### config.mk
export PLATFORM = ihp-sg13g2
export DESIGN_NAME = demux_tree
export DESIGN_NICKNAME = d
export VERILOG_FILES = /design/src/rtl/demux_tree.sv
export SDC_FILE = /design/constraint.sdc
export NUM_CORES = 1
export LEC_CHECK = 0
export BUFFER_PORTS_ARGS = -buffer_cell sg13g2_buf_2
export CAP_MARGIN = 20
export CORE_MARGIN = 20
export CORE_UTILIZATION = 48
export DETAILED_ROUTE_END_ITERATION = 6
export PLACE_DENSITY = 0.84
export SLEW_MARGIN = 15
export SYNTH_ARGS = -nofsm -noshare
export SYNTH_HDL_FRONTEND = slang
export SYNTH_SLANG_ARGS = --single-unit
### constraint.sdc
create_clock -name clk -period 3.85 [get_ports clk]
set_input_delay 0 -clock clk [delete_from_list [all_inputs] [get_ports clk]]
set_output_delay 0 -clock clk [all_outputs]
set_load 0.05 [all_outputs]
### src/rtl/demux_tree.sv
// Pipelined 1:N valid/ready demultiplexer built as a recursive tree of registered 1:2 stages.
// Each level adds one cycle of latency. Ready is combinational from the leaves back to a_ready.
module demux_tree #(
  parameter int N = 8,
  parameter int K = 3,
  parameter int W = 8
) (
  input  logic           clk,
  input  logic           rst_n,
  input  logic           a_valid,
  output logic           a_ready,
  input  logic [W-1:0]   a_data,
  input  logic [K-1:0]   s,
  output logic [N-1:0]   y_valid,
  input  logic [N-1:0]   y_ready,
  output logic [N*W-1:0] y_data
);
  typedef struct packed {
    logic [K-1:0] sel;
    logic [W-1:0] data;
  } ent_t;

  logic v;
  ent_t ent;
  logic tgt_ready;

  // The stage accepts when empty, or when its held item leaves on this same edge.
  assign a_ready = !v || tgt_ready;

  always_ff @(posedge clk or negedge rst_n) begin
    if (!rst_n) begin
      v   <= 1'b0;
      ent <= '0;
    end else if (a_ready) begin
      v        <= a_valid;
      ent.sel  <= s;
      ent.data <= a_data;
    end
  end

  generate
    if (N == 2) begin : g_leaf
      assign y_valid   = {v & ent.sel[K-1], v & ~ent.sel[K-1]};
      assign y_data    = {ent.data, ent.data};
      assign tgt_ready = y_ready[ent.sel[K-1]];
    end else begin : g_node
      logic [1:0] cv;
      logic [1:0] cr;
      assign cv        = {v & ent.sel[K-1], v & ~ent.sel[K-1]};
      assign tgt_ready = cr[ent.sel[K-1]];
      // Branch 1 serves the upper half of the channels, branch 0 the lower half.
      for (genvar b = 0; b < 2; b++) begin : g_sub
        demux_tree #(.N(N/2), .K(K-1), .W(W)) u_sub (
          .clk     (clk),
          .rst_n   (rst_n),
          .a_valid (cv[b]),
          .a_ready (cr[b]),
          .a_data  (ent.data),
          .s       (ent.sel[K-2:0]),
          .y_valid (y_valid[b*(N/2) +: N/2]),
          .y_ready (y_ready[b*(N/2) +: N/2]),
          .y_data  (y_data[b*(N/2)*W +: (N/2)*W])
        );
      end
    end
  endgenerate
endmodule

[Word level (Yosys, flattened, before mapping)]
Cells that the tools add are included.
Storage, ports and cells
  register bits: 74
  output and inout port bits: 73
  logic and storage cells: 77
Operators by class
  $lt $le $gt $ge: 7
  muxes and demuxes: 14
  bitwise gates (word level): 21
  reduce and logical (&&, ||, !) cells: 14
Operator list (number)
  $and A1 B1 Y1: 14
  $lt A1 B2 Y1 const B: 7
  $mux W1: 14
  $logic_not A1 Y1: 7
  $logic_or A1 B1 Y1: 7
  $not A1 Y1: 7

[Depth between registers and ports, before layout]
Gate-level depths: netlist of run 1.
  depth after elaboration: 9
  gate-level depth with buffers: 7
  gate-level depth less buffers: 5

[Modules after synthesis]
Synthesis of run 1 repeated with hierarchy kept, for this count alone.
Second synthesis, totals
  cell total of the unflattened synthesis: 282
  area total of the unflattened synthesis: 5927.6 um^2
Modules (own cells, without submodules)
  demux_tree (g_node.g_sub[0].u_sub.g_node.g_sub[0].u_sub ...): times used 4, cells an instance 46, area an instance 858.2 um^2, seq. area each 489.9 um^2
  demux_tree (g_node.g_sub[0].u_sub ...): times used 2, cells an instance 32, area an instance 809.2 um^2, seq. area each 538.9 um^2
  demux_tree: times used 1, cells an instance 34, area an instance 876.4 um^2, seq. area each 587.9 um^2

[Worst setup path after synthesis of run 1]
Ideal clock, no wire load.
  path type: reg2reg
  start: register g_node.g_sub[0].u_sub.g_node.g_sub[0].u_sub.ent[8] (netlist bit)
  end: register ent[9] (netlist bit)
  setup time: 122 ps
  data arrival time: 1086 ps
  required time: 3728 ps
  path slack: 2643 ps
  cell stages (with the launch flop): 8
  clock period less this slack: 1207 ps
  cell sequence: dfrbpq_1 > mux2_1 > nor2b_2 > buf_8 > a21oi_2 > o21ai_1 > buf_8 > mux2_1
On the way
  word-level cells in the longest chain between the ends: 9
Ends and longest elaborated chain
  start: declaration: line 24  | ent_t ent;
  $mux W1 (implied by the code) (2 in series): line 45  | assign tgt_ready = y_ready[ent.sel[K-1]];
  $logic_or A1 B1 Y1: line 28  | assign a_ready = !v || tgt_ready;
  $mux W1 (implied by the code) (2 in series): line 50  | assign tgt_ready = cr[ent.sel[K-1]];
  $logic_or A1 B1 Y1: line 28
  $mux W1 (implied by the code) (2 in series): line 50
  $logic_or A1 B1 Y1: line 28
  end: declaration: line 24
No other way between the ends. The select of a mux whose other input is x is not followed.
A chain may end at the register's enable or synchronous reset.

[Worst setup path in the final report of run 1]
  start: register g_node.g_sub[0].u_sub.g_node.g_sub[1].u_sub.ent[8] (netlist bit)
  end: register ent[4] (netlist bit)
On the way
  word-level cells in the longest chain between the ends: 9
Ends and longest elaborated chain (line)
  start: declaration: 24
  $mux W1 (implied by the code) (2 in series): 45
  $logic_or A1 B1 Y1: 28
  $mux W1 (implied by the code) (2 in series): 50
  $logic_or A1 B1 Y1: 28
  $mux W1 (implied by the code) (2 in series): 50
  $logic_or A1 B1 Y1: 28
No other way between the ends. The select of a mux whose other input is x is not followed.

==> results of run 1 <==
[power by group through the flow]
stage               registers [uW]  clock network [uW]  logic, uW
floorplan                     1250                   0        474
global placement              1270                   0        572
detailed placement            1270                   0        577
CTS                           1270                 521        603
global route                  1280                 549        626
finish                        1260                 513        599
[registers in the layout, indices dropped and copies added, names as in the netlist]
name / cells
g_node.g_sub.u_sub.g_node.g_sub.u_sub.y_data: 32
g_node.g_sub.u_sub.ent: 20
ent: 11
g_node.g_sub.u_sub.g_node.g_sub.u_sub.ent: 4
g_node.g_sub.u_sub.g_node.g_sub.u_sub.v: 4
g_node.g_sub.u_sub.v: 2
v: 1
[final timing paths]
path                                               from                                             to
max                                           flip-flop                                         ent[4]
min                                          y_ready[6]  g_node.g_sub[1].u_sub.g_node.g_sub[1].u_sub.v
max reg2reg                                   flip-flop                                         ent[4]
min reg2reg                g_node.g_sub[1].u_sub.ent[9]  g_node.g_sub[1].u_sub.g_node.g_sub[0].u_sub.v
max in group asynchronous                         rst_n                     asynchronous set/reset pin
min in group asynchronous                         rst_n                     asynchronous set/reset pin
[cell families after synthesis]
group                  Yosys count  synth area share, %
multiplexers                    64                 19.7
AO/OA/AOI/OAI                   18                 2.92
flip-flops                      74                 61.5
buffers and inverters           81                 10.2
AND/OR/NAND/NOR                 39                 5.69
[metal layers]
metal	part of all wire, %	routed length (um)
Metal2	55	5760
Metal3	44	4550
Metal4	0.93	97
Metal5	0	0
[layout by cell type, fill, tap and decap left out]
cell / synthesis / routed
inv_1: 10 / 16
or2_1: 1 / 1
nor2b_1: 4 / 4
nand2_1: 6 / 6
buf_1: 69 / 18
nor3_1: 1 / 1
buf_8: 2 / 16
nand3_1: 1 / 1
a21oi_2: 1 / 1
mux2_1: 64 / 64
a21o_1: 1 / 1
dfrbpq_1: 74 / 74
and2_1: 5 / 5
nor2b_2: 1 / 1
nand2b_1: 11 / 11
dlygate4sd3_1: 0 / 22
a21oi_1: 7 / 7
o21ai_1: 9 / 9
buf_4: 0 / 1
buf_2: 0 / 94
nand3b_1: 1 / 1
nor2_1: 8 / 8
[synthesized netlist by cell type]
cell type and instances:
dfrbpq_1 74, buf_1 69, mux2_1 64, nand2b_1 11, inv_1 10, o21ai_1 9, nor2_1 8, a21oi_1 7
nand2_1 6, and2_1 5, nor2b_1 4, buf_8 2, a21o_1 1, a21oi_2 1, nand3_1 1, nand3b_1 1
nor2b_2 1, nor3_1 1, or2_1 1
[cell type report]
| class | instances | area [um2] |
|---|---|---|
| sequential | 74 | 3630 |
| timing repair buffer | 134 | 1340 |
| clock inverter | 6 | 32.7 |
| multi-input combinational | 121 | 1670 |
| clock buffer | 17 | 392 |
| inverter | 10 | 54.4 |
| fill | 550 | 4570 |
[worst max-delay path, cell delays in order (launching register included)]
cell and delay (ps):
dfrbpq_1 210, mux2_1 180, nor3_1 160, a21oi_2 90, o21ai_1 270, buf_1 270, mux2_1 210
[what timing repair did]
| action | in CTS | in global routing |
|---|---|---|
| hold buffers | 22 | 0 |
| hold endpoints to repair | 22 | 0 |
| setup endpoints to repair | 0 | 0 |
[stage by stage]
step | hold WS (ps) | setup slack [ps]
global placement | 186 | 2430
CTS | 2.08 | 2320
floorplan | 97.0 | 2640
global route | 20.8 | 2190
detailed placement | 173 | 2340
finish | 10.6 | 2330
==> summary.txt, run 1 <==
GRT
  – Largest net degree at the start of global routing: 17
  – Total Routing Usage GR: 6.33%
  – First-pass GRT wire length: 15.6 mm
  – Initial antenna violation count: 0
  – Top Usage Layer GRT: Metal2
  – Metal4 Track Usage GR: 0%
  – Metal3 usage: between 9 and 10%
  – GR Util Metal2: 16.1%
  – Overflow after GRT: 0
  – Number of global-route vias before repair: ~2200

Floorplanning
  – Initial Utilization: between 50% and 60%
  – Die height: approximately 150 um
  – Well Taps: 0
  – Chip width: 151 um
  – Core area: 11700 um2
  – Die ar.: roughly 23000 um2
  – IO Pins: between 90 and 100
  – # rows: 28

Placement
  – DP Cell Count: 317
  – IO Port Bufs: 94
  – DP HPWL: between 7 and 8 mm
  – Area after DPL: about 6300 um2
  – GPL Wtd Cong: around 0.54

Critical path
  – Crit path kind: flip-flop to flip-flop
  – CP Data Arrival Time: roughly 1700 ps
  – Crit end category: flip-flop
  – CP Data Required Time: 4050 ps
  – Crit path launch type: flip-flop
  – Reg2reg setup slack: approximately 2300 ps
  – CP max FO: 8
  – Worst R2R Path Depth: 6

Power
  – Logic gate share of total power: about 25%
  – Int Power: about 1700 uW
  – Pwr/cell area: around 330 nW/um2
  – Sequential power share: 53.2%
  – Leak: approximately 0.35 uW
  – Net Sw Frac: between 20% and 30%
  – Peak supply drop: 2.44 mV
  – Power Total: between 2000 and 2500 uW
  – Clk pwr share: 21.6%
  – P_sw: approximately 650 uW

Synthesis
  – Top cells by area, synth: dfrbpq_1 61%, mux2_1 20%, buf_1 8.5%, nand2b_1 1.7%, o21ai_1 1.4%
  – Post-synth top area share: 61.5%
  – Synth Instances: 276
  – Net count after synthesis: ~300
  – Synth unique cells: 19
  – Sequential element share of the synthesized area: roughly 61%
  – Average size of a mapped cell: 21.4 um2
  – Synthesized area: 5900 um2
  – Synth Register Bits: 74
  – Synth Warn #: 1
  – Largest area contributor in the synthesized netlist: dfrbpq_1

Status
  – Outcome: complete, but fails checks
  – Failing checks: max-fanout violations

Final layout
  – Layout area overhead: 20.7%
  – Core Util, Final: around three fifths
  – Final nets: 380
  – Post-route cell area: approximately 7000 um2
  – Diode count: 0
  – Finished Layout Cells: approximately 360
  – Share of layout cells above drive strength 1: 31.2%

Min path
  – Hold crit path type: input pin to flip-flop
  – Hold Path Depth: 4

Timing
  – Fin. Hold Viols: 0
  – Setup TNS: 0 ps
  – Max_slew headroom: 88.7%
  – Max Clk Rate: about 660 MHz
  – Slew @ Worst Pin: 284 ps
  – Tmin final: ~1500 ps
  – Max-fanout violation count: 1
  – Final Max Tran Viols: 0
  – RSZ-0062 raised after global routing: false
  – Setup-failing EPs final: 0
  – Layout Skew: approximately 4.0 ps
  – Final worst-path cycle share: around two fifths

Clocking
  – H-tree lvl count: 4
  – Clock Tree Buf Depth: 2
  – CTS sink count: 74
  – Post-CTS setup repair buffer count: 0
  – CTS resizes: 0
  – Reg clk slew, reported paths: approximately 30 ps
  – Root buf cell: buf_4
  – CTS tree: built
  – Number of CTS-inserted buffers: 17
  – Clock Latency Late Sink: between 300 and 400 ps

Drt
  – Iter 0 DRT Violations: 91
  – First drt pass iteration count: 4
  – Final WL: approximately 10 mm
  – WL/cell: roughly 29 um
  – DR vias/cell: 5.49
  – DRC: 0
  – Detail Route Antenna Nets: 0
  – Via Count: 1986

Flow run
  – Max Cap Viol: 0
Power figures use the tool's default switching activity.
==> run 2, diff against run 1 <==
--- a/config.mk
+++ b/config.mk
@@ -10,7 +10,7 @@
 export CORE_MARGIN = 20
 export CORE_UTILIZATION = 48
 export DETAILED_ROUTE_END_ITERATION = 6
-export PLACE_DENSITY = 0.84
+export PLACE_DENSITY = 0.87
 export SLEW_MARGIN = 15
 export SYNTH_ARGS = -nofsm -noshare
 export SYNTH_HDL_FRONTEND = slang
==> constraint.sdc (replaced) <==
create_clock -name clk -period 1.35 [get_ports clk]
set_input_delay 0 -clock clk [delete_from_list [all_inputs] [get_ports clk]]
set_output_delay 0 -clock clk [all_outputs]
set_load 0.05 [all_outputs]
==> run 2 against run 1 <==
  * The run still ends with max-fanout violations unresolved
  * Critical path type unchanged
  * Total power grew to 2.9 times the previous value
  * Count of clock-buffer cells in the layout is the same
  * Fmax grew 18%
  * Non-clock buffer count grew 17
  * Worst hold slack gained 7.9 ps
  * Register-to-register slack lost 2300 ps
  * Highest routed layer unchanged
==> summary.txt, run 2 (same netlist as run 1, synthesis figures left out) <==
GRT
  – Initial antenna violation count: 0 (unchanged)
  – Largest net degree at the start of global routing: 17 (unchanged)
  – Overflow after GRT: 0 (unchanged)
  – First-pass GRT wire length: 15.4 mm (-1.3%)
  – Total Routing Usage GR: 6.34% (+0.013 points)
  – Number of global-route vias before repair: 2210 (+1.3%)

Placement
  – GPL Wtd Cong: 0.533 (-1.7%)
  – DP Cell Count: 322 (+1.6%)
  – Area after DPL: 6370 um2 (+0.66%)
  – DP HPWL: 7.74 mm (-0.14%)
  – IO Port Bufs: 94 (unchanged)
  – DP Worst Slack: 77.7 ps (-2260 ps)

Timing
  – Slew @ Worst Pin: 244 ps (-40.0 ps)
  – Max_slew headroom: 90.3% (+1.6 points)
  – Max-fanout violation count: 1 (unchanged)
  – Setup-failing EPs final: 0 (unchanged)
  – Final Max Tran Viols: 0 (unchanged)
  – Worst setup margin: 65.4 ps (-2260 ps)
  – Max Clk Rate: 778 MHz (+18%)
  – Tmin final: 1280 ps (-236 ps)
  – Final worst-path cycle share: 95.2% (+56 points)
  – Fin. Hold Viols: 0 (unchanged)
  – Layout Skew: 4.78 ps (+0.735 ps)

Critical path
  – Crit end category: flip-flop
  – CP max FO: 8 (unchanged)
  – CP Data Arrival Time: 1500 ps (-220 ps)
  – Crit path launch type: flip-flop
  – Crit path kind: flip-flop to flip-flop
  – CP Data Required Time: 1560 ps (-2490 ps)

Drt
  – Via Count: 2033 (+2.4%)
  – DR vias/cell: 5.36 (-2.2%)
  – WL/cell: 27.4 um (-4.7%)
  – Final WL: 10.4 mm (-0.18%)
  – First drt pass iteration count: 4 (unchanged)
  – Detail Route Antenna Nets: 0 (unchanged)
  – DRC: 0 (unchanged)
  – Iter 0 DRT Violations: 110 (+21%)

Status
  – Outcome: complete, but fails checks
  – Failing checks: max-fanout violations

Final layout
  – Most frequent cells in the layout: 97 x buf_2, 72 x dfrbpq_1, 64 x mux2_1
  – Diode count: 0 (unchanged)
  – Core Util, Final: 62.4% (+1.5 points)
  – Post-route cell area: 7290 um2 (+2.4%)
  – Fillers: 561 (+2.0%)
  – Most common cell after layout, fill and taps aside: buf_2
  – Final nets: 397 (+4.5%)
  – Share of layout cells above drive strength 1: 32.2% (+0.97 points)
  – Finished Layout Cells: 379 (+4.7%)
  – Max FFs per register: 32 (unchanged)
  – Layout area overhead: 23.6%

Power
  – P_sw: 1860 uW (+190%)
  – Peak supply drop: 8.34 mV (+240%)
  – Net Sw Frac: 27.4% (-0.052 points)
  – Logic gate share of total power: 25.4% (+0.2 points)
  – Pwr/cell area: 932 nW/um2 (+180%)
  – Sequential power share: 53.0% (-0.2 points)
  – Power Total: 6790 uW (+190%)
  – Clk pwr share: 21.6% (about the same)
  – Int Power: 4930 uW (+190%)
  – Leak: 0.337 uW (-3.3%)

Clocking
  – Reg clk slew, reported paths: 30 ps (about the same)
  – Clock Latency Late Sink: 330 ps (about the same)
  – CTS sink count: 74 (unchanged)
  – H-tree lvl count: 4 (unchanged)
  – Root buf cell: buf_4
  – Number of CTS-inserted buffers: 17 (unchanged)
  – CTS tree: built
  – Clock Tree Buf Depth: 2 (unchanged)

Floorplanning
  – Well Taps: 0 (unchanged)
  – IO Pins: 95 (unchanged)
  – Initial Utilization: 50.5% (unchanged)
  – Die ar.: 22800 um2 (unchanged)
  – Chip width: 151 um (unchanged)
  – Core area: 11700 um2 (unchanged)
  – # rows: 28 (unchanged)
  – Die height: 151 um (unchanged)

Min path
  – Hold_sp: y_ready[0]
  – Hold crit path type: input pin to flip-flop

Flow run
  – Max Cap Viol: 0 (unchanged)
run 2: what timing repair did:
action	CTS	global route
hold buffers	24	0
setup buffers	2	8
pin swaps	1	2
endpoints found under the setup margin	1	11
gates resized for setup	3	4
endpoints found under the hold margin	26	0
gates cloned	0	0
run 2: cell type report:
class	instances	area, um2	area share, %
repair buffers	151	1500	20.5
flip-flops and latches	74	3630	49.8
clock buffers	17	392	5.38
inverters	10	54.4	0.747
multi-input cells	121	1680	23.1
clock inverters	6	32.7	0.448
run 2: worst paths after layout:
| check | end | slack (ps) | cells past startpoint |
|---|---|---|---|
| setup / recovery | ent[5] | 70 | 8 |
| hold / removal | g_node.g_sub[0].u_sub.g_node.g_sub[0].u_sub.v | 20 | 4 |
| setup reg to reg | ent[5] | 70 | 8 |
| hold reg to reg | g_node.g_sub[1].u_sub.g_node.g_sub[0].u_sub.v | 310 | 1 |
| max in group asynchronous | g_node.g_sub[0].u_sub.g_node.g_sub[0].u_sub.v | 540 | 4 |
| min in group asynchronous | asynchronous set/reset pin | 300 | 2 |
run 2: critical path, cell delays in order, from the launching register on:
cell      delay (ps)
dfrbpq_2         200
mux2_1           180
nor2b_2           70
a21oi_2           90
o21ai_1          140
buf_1            100
buf_1             60
buf_2            140
mux2_1           190
run 2: power groups by stage:
stage | registers, uW | logic [uW] | clock network [uW]
after floorplan | 3550 | 1350 | 0
after global placement | 3610 | 1630 | 0
after detailed placement | 3630 | 1650 | 0
after CTS | 3610 | 1730 | 1490
after global routing | 3640 | 1810 | 1570
final | 3600 | 1730 | 1470
run 2: routing by layer:
| layer | GRT usage [%] | share of wire (%) | wire length, um | up-vias |
|---|---|---|---|---|
| Metal1 | - | - | - | 1118 |
| Metal2 | 15.7 | 56 | 5780 | 890 |
| Metal3 | 10.3 | 43 | 4510 | 25 |
| Metal4 | 0 | 0.89 | 92 | 0 |
| Metal5 | 0 | 0 | 0 | - |
run 2: metrics by stage:
step | hold WS, ps | setup TNS [ps]
after floorplan | 97.0 | 0
after global placement | 170 | 0
after detailed placement | 183 | 0
after CTS | 2.43 | 0
after global routing | 30.7 | -56.2
final | 18.5 | 0
